File: src/rtl/mem_arbiter_pkg.sv
// Shared types and defaults for the instruction/data memory arbiter.
// Holds the state encoding and the counter-width helper used by the top and its timer.
package mem_arbiter_pkg;

  localparam int XLEN_DEF         = 32;
  localparam int STARVE_LIMIT_DEF = 4;
  localparam int TIMEOUT_CYC_DEF  = 64;

  typedef enum logic [1:0] {
    ARB_IDLE    = 2'd0,
    ARB_BUSY_IF = 2'd1,
    ARB_BUSY_D  = 2'd2
  } arb_state_e;

  // Bits needed to hold 0..n-1; never narrower than one bit.
  function automatic int cnt_width(input int n);
    return (n <= 2) ? 1 : $clog2(n);
  endfunction

endpackage

File: src/rtl/bus_timeout_cnt.sv
// Counts cycles while a memory command is outstanding and flags the last allowed cycle.
// Holds at the limit instead of wrapping so a stuck enable cannot re-arm itself.
module bus_timeout_cnt
  import mem_arbiter_pkg::*;
#(
  parameter int LIMIT = TIMEOUT_CYC_DEF
) (
  input  logic clk_i,
  input  logic rst_i,
  input  logic clear_i,
  input  logic en_i,
  output logic expired_o
);

  localparam int W = cnt_width(LIMIT);
  localparam logic [W-1:0] LAST = W'(LIMIT - 1);

  logic [W-1:0] count_q;
  logic [W-1:0] count_d;

  always_comb begin
    count_d = count_q;
    if (clear_i) begin
      count_d = '0;
    end else if (en_i && (count_q != LAST)) begin
      count_d = count_q + W'(1);
    end
  end

  always_ff @(posedge clk_i) begin
    if (rst_i) begin
      count_q <= '0;
    end else begin
      count_q <= count_d;
    end
  end

  assign expired_o = en_i && (count_q == LAST);

endmodule

File: src/rtl/mem_arbiter.sv
// Shares one single-port memory between the fetch and data ports, one command in flight.
// Data wins arbitration unless a waiting fetch has been passed over STARVE_LIMIT times in a row.
module mem_arbiter
  import mem_arbiter_pkg::*;
#(
  parameter int XLEN         = XLEN_DEF,
  parameter int STARVE_LIMIT = STARVE_LIMIT_DEF,
  parameter int TIMEOUT_CYC  = TIMEOUT_CYC_DEF
) (
  input  logic            clk_i,
  input  logic            rst_i,
  input  logic            if_req_i,
  input  logic [XLEN-1:0] if_addr_i,
  output logic [XLEN-1:0] if_rdata_o,
  output logic            if_rvalid_o,
  output logic            if_stall_o,
  input  logic            d_req_i,
  input  logic            d_we_i,
  input  logic [XLEN-1:0] d_addr_i,
  input  logic [XLEN-1:0] d_wdata_i,
  output logic [XLEN-1:0] d_rdata_o,
  output logic            d_rvalid_o,
  output logic            d_stall_o,
  output logic            mem_req_o,
  output logic            mem_we_o,
  output logic [XLEN-1:0] mem_addr_o,
  output logic [XLEN-1:0] mem_wdata_o,
  input  logic [XLEN-1:0] mem_rdata_i,
  input  logic            mem_rvalid_i,
  output logic            err_o
);

  localparam int SW = cnt_width(STARVE_LIMIT + 1);
  localparam logic [SW-1:0] STREAK_MAX = SW'(STARVE_LIMIT);

  arb_state_e      state_q, state_d;
  logic [SW-1:0]   streak_q, streak_d;
  logic            mem_req_q, mem_req_d;
  logic            mem_we_q, mem_we_d;
  logic [XLEN-1:0] mem_addr_q, mem_addr_d;
  logic [XLEN-1:0] mem_wdata_q, mem_wdata_d;

  logic busy;
  logic accept;
  logic expired;
  logic resp_done;
  logic grant_d;
  logic grant_if;

  // A response is only taken after the command strobe cycle; reset masks any late answer.
  assign busy      = (state_q != ARB_IDLE);
  assign accept    = busy && !mem_req_q && !rst_i;
  assign resp_done = accept && (mem_rvalid_i || expired);

  bus_timeout_cnt #(
    .LIMIT(TIMEOUT_CYC)
  ) u_timeout (
    .clk_i    (clk_i),
    .rst_i    (rst_i),
    .clear_i  (!busy),
    .en_i     (busy),
    .expired_o(expired)
  );

  always_comb begin
    state_d     = state_q;
    streak_d    = streak_q;
    mem_req_d   = 1'b0;
    mem_we_d    = mem_we_q;
    mem_addr_d  = mem_addr_q;
    mem_wdata_d = mem_wdata_q;
    grant_d     = 1'b0;
    grant_if    = 1'b0;
    case (state_q)
      ARB_IDLE: begin
        grant_d  = d_req_i && (!if_req_i || (streak_q < STREAK_MAX));
        grant_if = if_req_i && !grant_d;
        if (grant_d) begin
          state_d     = ARB_BUSY_D;
          mem_req_d   = 1'b1;
          mem_we_d    = d_we_i;
          mem_addr_d  = d_addr_i;
          mem_wdata_d = d_wdata_i;
          // Only grants that bypass a waiting fetch count toward starvation.
          if (!if_req_i) begin
            streak_d = '0;
          end else if (streak_q != STREAK_MAX) begin
            streak_d = streak_q + SW'(1);
          end
        end else if (grant_if) begin
          state_d    = ARB_BUSY_IF;
          mem_req_d  = 1'b1;
          mem_we_d   = 1'b0;
          mem_addr_d = if_addr_i;
          streak_d   = '0;
        end
      end
      ARB_BUSY_IF, ARB_BUSY_D: begin
        if (resp_done) begin
          state_d = ARB_IDLE;
        end
      end
      default: begin
        state_d = ARB_IDLE;
      end
    endcase
  end

  always_ff @(posedge clk_i) begin
    if (rst_i) begin
      state_q     <= ARB_IDLE;
      streak_q    <= '0;
      mem_req_q   <= 1'b0;
      mem_we_q    <= 1'b0;
      mem_addr_q  <= '0;
      mem_wdata_q <= '0;
    end else begin
      state_q     <= state_d;
      streak_q    <= streak_d;
      mem_req_q   <= mem_req_d;
      mem_we_q    <= mem_we_d;
      mem_addr_q  <= mem_addr_d;
      mem_wdata_q <= mem_wdata_d;
    end
  end

  assign if_rvalid_o = resp_done && (state_q == ARB_BUSY_IF);
  assign d_rvalid_o  = resp_done && (state_q == ARB_BUSY_D);

  // Timeout completions carry zero data; err_o only when the memory stayed silent.
  assign if_rdata_o = (if_rvalid_o && mem_rvalid_i) ? mem_rdata_i : '0;
  assign d_rdata_o  = (d_rvalid_o && mem_rvalid_i) ? mem_rdata_i : '0;
  assign err_o      = resp_done && !mem_rvalid_i;

  assign if_stall_o = if_req_i && !if_rvalid_o;
  assign d_stall_o  = d_req_i && !d_rvalid_o;

  assign mem_req_o   = mem_req_q;
  assign mem_we_o    = mem_we_q;
  assign mem_addr_o  = mem_addr_q;
  assign mem_wdata_o = mem_wdata_q;

endmodule

File: config.mk
export PLATFORM = asap7
export DESIGN_NAME = mem_arbiter
export DESIGN_NICKNAME = d
export VERILOG_FILES = /design/src/rtl/mem_arbiter_pkg.sv /design/src/rtl/bus_timeout_cnt.sv /design/src/rtl/mem_arbiter.sv
export SDC_FILE = /design/constraint.sdc
export NUM_CORES = 1
export LEC_CHECK = 0
export BUFFER_PORTS_ARGS = -buffer_cell BUFx2_ASAP7_75t_R
export CORE_ASPECT_RATIO = 0.7
export CORE_MARGIN = 2
export CORE_UTILIZATION = 40
export CORNER = BC
export CTS_CLUSTER_DIAMETER = 20
export DETAILED_ROUTE_END_ITERATION = 8
export MAX_ROUTING_LAYER = M5
export PLACE_DENSITY_LB_ADDON = 0.2
export SETUP_SLACK_MARGIN = 20.0
export SYNTH_ARGS = -nofsm -noshare
export SYNTH_HDL_FRONTEND = slang
export SYNTH_SLANG_ARGS = --single-unit
File: constraint.sdc
# times in ps, capacitances in fF
create_clock -name clk_i -period 185 [get_ports clk_i]
set_clock_uncertainty 10 [all_clocks]
set_input_delay 37 -clock clk_i [delete_from_list [all_inputs] [get_ports clk_i]]
set_output_delay 37 -clock clk_i [all_outputs]
set_load 0.5 [all_outputs]
### Word-level counts from Yosys, hierarchy flattened

Index checks and enable logic that the tools add are counted.
Widths: inputs -> output; s select.

| operators by class | value |
|---|---|
| add/sub/neg operators | 2 |
| $lt $le $gt $ge | 1 |
| equality and inequality tests | 8 |
| mux-type cells | 16 |
| bitwise gates (word level) | 2 |
| reduce and logical (&&, ||, !) cells | 33 |

Operator list:

| cell | number |
|---|---|
| $mux 32 | 4 |
| $logic_and 1x1->1 | 14 |
| $mux 3 | 4 |
| $logic_not 1->1 | 7 |
| $add 6x1->6 const B | 1 |
| $eq 6x6->1 const B | 1 |
| $mux 2 | 3 |
| $ne 3x3->1 const B | 2 |
| $ne 6x6->1 const B | 1 |
| $reduce_and 2->1 | 3 |
| $reduce_or 2->1 | 3 |
| $mux 1 | 4 |
| $pmux 2 s2 | 1 |
| $reduce_bool 2->1 | 2 |
| $add 3x1->3 const B | 1 |
| $lt 3x3->1 const B | 1 |
| $ne 3x2->1 const B | 1 |
| $reduce_and 3->1 | 1 |
| $eq 2x1->1 const B | 1 |
| $eq 2x2->1 const B | 1 |
| $logic_not 2->1 | 1 |
| $logic_or 1x1->1 | 2 |
| $ne 2x2->1 const B | 1 |
| $not 1->1 | 2 |

| word-level totals | value |
|---|---|
| register bits after elaboration | 77 |
| bits of input ports | 134 |
| output and inout port bits | 135 |
| logic and storage cells | 69 |

### Depth between registers and ports, before layout

Gate-level depths: netlist of the first run.

| depth | value |
|---|---|
| depth after elaboration | 8 |
| mapped depth | 7 |
| depth with buffers taken out | 4 |

### Modules after synthesis

A second synthesis of the first run with hierarchy kept.

| unflattened totals | value |
|---|---|
| cells, all modules | 505 |
| area, all modules | 59.107 um^2 |

By module, submodules not included:

| module | times used | cells an instance | area each (um^2) | sequential area each (um^2) |
|---|---|---|---|---|
| mem_arbiter | 1 | 470 | 54.675 | 20.704 |
| bus_timeout_cnt | 1 | 35 | 4.432 | 1.750 |

### Worst setup path before layout of the first run

OpenSTA, ideal clock, no wires.

| path | value |
|---|---|
| path type | register to output |
| start | register state_q[1] |
| end | output port d_rdata_o[10] |
| arrival time | 156.9 ps |
| required time | 138.0 ps |
| slack | -18.9 ps |
| stages on the path, launching flop included | 7 |
| path buffers | 2 |
| cell sequence | DFFHQNx1 BUFx6f AOI21x1 AND2x4 AND4x2 BUFx6f AND2x2 |

| between the ends | value |
|---|---|
| longest elaborated chain between the ends | 7 |
| elaborated cells on any way between the ends | 10 |
| those cells by class | 1 x eq/ne; 1 x mux; 8 x reduce/logical |

Ends and longest elaborated chain:

| element | line | text |
|---|---|---|
| start, declared | mem_arbiter.sv:36 | `arb_state_e state_q, state_d;` |
| start signal, assigned | mem_arbiter.sv:118 | `state_q <= state_d;` |
| $reduce_bool 2->1 | mem_arbiter.sv:51 | `assign busy = (state_q != ARB_IDLE);` |
| $logic_and 1x1->1, on equally long branches | mem_arbiter.sv:52, bus_timeout_cnt.sv:38 |  |
| $logic_and 1x1->1 / $logic_or 1x1->1 (equally long branches) | mem_arbiter.sv:52, mem_arbiter.sv:53 |  |
| $logic_and 1x1->1 | mem_arbiter.sv:53 | `assign resp_done = accept && (mem_rvalid_i \|\| expired);` |
| $logic_and 1x1->1 (*) | mem_arbiter.sv:128 | `assign d_rvalid_o = resp_done && (state_q == ARB_BUSY_D);` |
| $logic_and 1x1->1 (*) | mem_arbiter.sv:132 | `assign d_rdata_o = (d_rvalid_o && mem_rvalid_i) ? mem_rdata_i : '0;` |
| $mux 32 (*) | mem_arbiter.sv:132 |  |
| end, declared | mem_arbiter.sv:21 | `output logic [XLEN-1:0] d_rdata_o,` |

Mark *: on every way between the ends. The rest lies on a longest branch, timed or not.

### Final worst setup path of the first run

| path | value |
|---|---|
| start | register state_q[0] |
| end | output port d_rdata_o[28] |

Same word-level chain as after synthesis.

==> metrics.txt, run 1 <==
outcome finished with violations; failing checks setup timing; crit path DAT 201 ps; most frequent cells in the layout 251 x BUFx2, 84 x AND2x2, 76 x DFFHQNx1; drt drc 0; hold path startpoint d_we_i; period utilization 134%; total negative setup slack -5339 ps; Hold Crit Depth 3; Leakage approximately 63 nW; initial drt markers 96; Top-Level Pins roughly 270; WL per Instance 2.26 um; WL M4 253 um; commonest non-fill, non-tap cell in the layout BUFx2; Max-slew headroom 81.1%; Warnings, synthesis 1; die area ~260 um^2; clock slew at reported path FFs between 15 and 20 ps; TritonCTS buffer count 9; DRT M2 WL roughly 700 um; ys async rst share 0%; final WL a little under 2 mm; TritonCTS clock tree done; dpl cells around 810; Syn Area/Cell 0.124 um^2; worst slew pin tran between 60 and 70 ps; WL M3 approximately 770 um; Final Cell Area 87.3 um^2; Synth Net Count 601; share of cells above drive strength 1 between 70 and 80%; Post-Syn Area just under 60 um^2; multi-input logic area roughly 30 um^2; Setup crit end kind output pin; sequential share of the synthesized area 38.9%; first-pass GRT wire length ~2.8 mm; Initial Util about 42%; worst vdd ir roughly 5.6 mV; synthesized flop and latch total 77; final hold slack about 3.9 ps; Final nets between 900 and 1000; Max-cap violations 0; register area about 22 um^2; Final Hold Fails 0; HPWL after DPL around 1.5 mm; DR vias/cell roughly 6.3; Rows 36; CTS H-Tree Depth 3; predominant post-synthesis flop cell DFFHQNx1; Cell Pwr Density approximately 19000 nW/um^2; area growth from synthesis to final layout 51.2%; Core ar. 139 um^2; RSZ-0062 raised after global routing yes; Tmin final 248 ps; gpl congestion just over 0.6; Peak Freq about 4 GHz; count of non-filler cells in the finished layout around 850; Finish-stage setup viols 136; via count approximately 5400; Post-Syn Instances around 470; clock root cell BUFx4; Clock Path Buffers 2; total track usage 11.3%; TritonRoute pass-1 iters 4; Clock Sinks 77; launch point of the worst path state_q[0]; reg2reg start state_q[1]; largest fanout on the critical path 11; CTS Hold Bufs 0; I/O Buffers ~270; crit start category register; largest net degree at the start of global routing 32; Yosys cell types 25; cell area after placement 80.1 um^2; HP Class primary input to register; Worst Path Class, Setup register to output pin; vias in the first global route between 5000 and 6000; post-route ant nets 0; FF-to-FF path depth 8; Worst Slack Setup Final -62.6 ps; height of the die 14.1 um; # diodes 0; Slew Limit Fails 0; GR Overflow Total 0; Die W 18.4 um; Critical Path RT between 100 and 150 ps; Filler cells 730; Clk Latency, worst-skew pair approximately 46 ps; Util after Layout a little over three fifths
metrics by stage:
step / worst slack (ps) / power [mW]
3_5_place_dp: -21.8 / 1.19
2_1_floorplan: -16.9 / 1.02
4_1_cts: -62.3 / 1.67
6_report: -62.6 / 1.67
5_1_grt: -68.8 / 1.72
3_3_place_gp: -19.3 / 1.19
metal layers:
| layer | vias to the layer above | GRT usage [%] | share of wire [%] |
|---|---|---|---|
| M2 | 2632 | 17.1 | 36 |
| M1 | 2124 | - | - |
| M7 | - | - | 0 |
| M6 | 0 | - | 0 |
| M3 | 423 | 15.2 | 40 |
| M4 | 175 | 5.81 | 13 |
| M5 | 0 | 4.72 | 11 |
sequential cells by signal (all words and copies together), names as in the netlist:
name,flops
u_timeout.count_q,6
mem_req_o,1
state_q,2
mem_addr_o,32
mem_we_o,1
streak_q,3
mem_wdata_o,32
power breakdown:
group	internal, mW	leakage (nW)	switching, mW
Clock	0.210	1.38	0.219
Combinational	0.317	48.9	0.202
Sequential	0.706	12.5	0.0182
Total	1.23	62.8	0.439
cell type report:
class	count	area share [%]
flip-flops and latches	77	25.7
multi-input cells	283	34.3
well taps	72	2.40
clock buffers	12	1.72
repair buffers	330	31.9
inverters	75	3.79
clock inverters	2	0.217
worst paths after layout:
kind | end | slack (ps)
setup reg to reg | mem_addr_o[21] | -24
setup / recovery | d_rdata_o[28] | -63
hold / removal | mem_we_o | 4
hold reg to reg | streak_q[1] | 40
worst max-delay path: stages, from the launching register on:
cell	delay, ps
DFFHQNx1	44
AOI21x1	14
AND2x4	16
AND4x2	31
BUFx6f	18
AND2x2	16
BUFx2	12
Yosys cell counts, drive strengths merged, types with 4 or more instances:
cell type,instances,area share (%)
AND2,100,15
DFFHQN,77,39
INV,75,5.7
OA21,39,6.9
OA211,38,7.7
OR2,34,5.1
BUF,33,6.0
AO22,32,7.8
NAND2,10,1.5
AND3,6,0.91
NOR2,6,0.91
AO21,4,0.61
cells by family after synthesis:
kind of cell	share of synthesized area, %
AO/OA/AOI/OAI	24.2
buffers and inverters	11.7
flip-flops	38.9
AND/OR/NAND/NOR	25.2
what timing repair did:
action / 4_1_cts / 5_1_grt
setup endpoints to repair: 137 / 138
pin swaps: 14 / 4
gates cloned: 15 / 0
setup buffers: 12 / 4
resized for setup: 86 / 11
Power figures use the tool's default switching activity.
==> run 2: changes to the inputs <==
--- a/config.mk
+++ b/config.mk
@@ -10,6 +10,7 @@
 export CORE_MARGIN = 2
 export CORE_UTILIZATION = 40
 export CORNER = BC
+export CTS_BUF_LIST = BUFx16f_ASAP7_75t_R
 export CTS_CLUSTER_DIAMETER = 20
 export DETAILED_ROUTE_END_ITERATION = 8
 export MAX_ROUTING_LAYER = M5
==> run 2 against run 1 <==
Effect of this change:
- the flow still finishes with violations (setup timing)
- die area unchanged
- highest routed layer unchanged
- worst hold slack better by 11 ps
- combinational power up 1%
- register-to-register slack worse by 3 ps
- largest cell class unchanged
- via count up 0.15%
- first-iteration DRC count down 6.3%
- sequential power up 1%
- utilization up 1.7 points
- design area up 2.7%
- maximum frequency up 4.9%
==> metrics.txt, run 2 (same netlist as run 1, synthesis figures left out) <==
die area between 200 and 300 um^2; most frequent cells in the layout 251 x BUFx2, 76 x DFFHQNx1, 73 x INVx1; failing checks setup timing; Critical Path RT approximately 140 ps; Final Hold Fails 0; height of the die between 10 and 15 um; largest fanout on the critical path 11; total track usage between 10% and 20%; switching share of power approximately 25%; HPWL after DPL between 1.5 and 2 mm; gpl congestion between 0.6 and 0.7; Comb pwr share between 20% and 30%; worst vdd ir ~8.8 mV; largest net degree at the start of global routing 32; DR vias/cell approximately 6.3; sequential group share of total power between 30 and 40%; Initial Util between 40% and 50%; Cell Pwr Density roughly 22000 nW/um^2; worst path cell trace AOI21x1 -> AND2x4 -> AND4x2 -> BUFx6f -> AND2x2 -> BUFx2; Rows 36; # diodes 0; register area 22.5 um^2; initial drt markers 90; Finish-stage setup viols approximately 140; RSZ-0062 raised after global routing yes; CP bufs+invs 2; final hold slack 14.9 ps; drt drc 0; clock slew at reported path FFs approximately 8.4 ps; Filler cells between 700 and 800; Clk Latency, worst-skew pair 38 ps; instance count on the critical path 6; Final Power just under 2 mW; CTS H-Tree Depth 3; TritonCTS clock tree done; Worst Slack Setup Final -51.0 ps; Clock power frac a little over a third; share of cells above drive strength 1 between 70 and 80%; HP Class primary input to register; TritonRoute pass-1 iters 4; WL per Instance about 2.3 um; clock root cell BUFx16f; Worst Path Class, Setup register to output pin; Die W between 15 and 20 um; Crit-path slowest cell DFFHQNx1; Clock Path Buffers 2; Clock Sinks 77; Peak Freq 4.24 GHz; TritonCTS buffer count 9; GR Overflow Total 0; commonest non-fill, non-tap cell in the layout BUFx2; period utilization 128%; I/O Buffers ~270; crit start category register; multi-input logic area 31.0 um^2; Setup crit end kind output pin; Max-cap violations 0; first-pass GRT wire length 2.85 mm; vias in the first global route approximately 5300; outcome finished with violations; Leakage ~66 nW; Slew Limit Fails 0; Max-slew headroom between 80 and 90%; Tmin final 236 ps; Core ar. about 140 um^2; crit path DAT roughly 190 ps; FF-to-FF path depth 9; CP max stage delay 42 ps; net switching power 0.498 mW; count of non-filler cells in the finished layout ~850; Pint around 1.5 mW; Top-Level Pins about 270; Placement Setup Slack -21.8 ps; internal reg-to-reg setup slack -27 ps; post-route ant nets 0; via count 5362; Final nets 910; dpl cells 806; area growth from synthesis to final layout 55.3%; worst slew pin tran just under 60 ps; CP top delay family simple AND/OR/NAND/NOR gates; Hold Crit Depth 3; final WL 1.94 mm
==> run 2: changes by cell type in the layout (fill, tap and decap cells not counted), sizes merged <==
cell  change
INV       +3
BUF       -3
==> run 2: layout make-up <==
class,count,share of cell area (%)
Tap cell,72,2.34
Timing Repair Buffer,330,30.8
Clock buffer,9,3.22
Inverter,75,3.69
Multi-Input combinational cell,283,34.5
Sequential cell,77,25.0
Clock inverter,5,0.406
==> run 2: timing repair <==
item	CTS	global route
gates cloned	15	0
setup endpoints to repair	138	138
pin swaps	23	4
setup buffers	12	4
hold buffers	0	0
resized for setup	92	12
==> run 2: layer usage <==
layer	routed length, um	GRT usage [%]	share of wire [%]	vias to the layer above
M3	779	15.3	40	436
M6	0	-	0	0
M4	256	5.69	13	178
M1	-	-	-	2124
M2	685	17.4	35	2624
M5	216	4.85	11	0
M7	0	-	0	-
==> run 2: final timing paths <==
check	start	endpoint
setup / recovery	state_q[0]	d_rdata_o[28]
hold reg to reg	streak_q[1]	streak_q[2]
hold / removal	d_we_i	mem_we_o
setup reg to reg	state_q[1]	mem_wdata_o[0]
==> run 2: stage by stage <==
| step | setup TNS [ps] | util, % | area, um^2 |
|---|---|---|---|
| final | -4709 | 64.5 | 89.7 |
| after global routing | -5346 | 64.5 | 89.7 |
| after CTS | -4689 | 64.0 | 89.0 |
| after detailed placement | -1587 | 57.6 | 80.1 |
| after global placement | -1401 | 57.6 | 80.1 |
| after floorplan | -990 | - | 58.7 |
==> run 2: power groups by stage <==
stage          clock network, mW  logic (mW)  registers [mW]
6_report                   0.725       0.526           0.733
5_1_grt                    0.751       0.550           0.734
4_1_cts                    0.731       0.523           0.733
3_5_place_dp                   0       0.442           0.747
3_3_place_gp                   0       0.438           0.747
2_1_floorplan                  0       0.279           0.745
==> run 2: worst register-to-register path, stage by stage, from the launching register on <==
cell and delay (ps):
DFFHQNx1 41, BUFx3 18, BUFx6f 15, BUFx6f 13
NAND2x2 6, BUFx3 13, AO211x2 29, BUFx6f 21
OR2x2 16, OA211x2 25
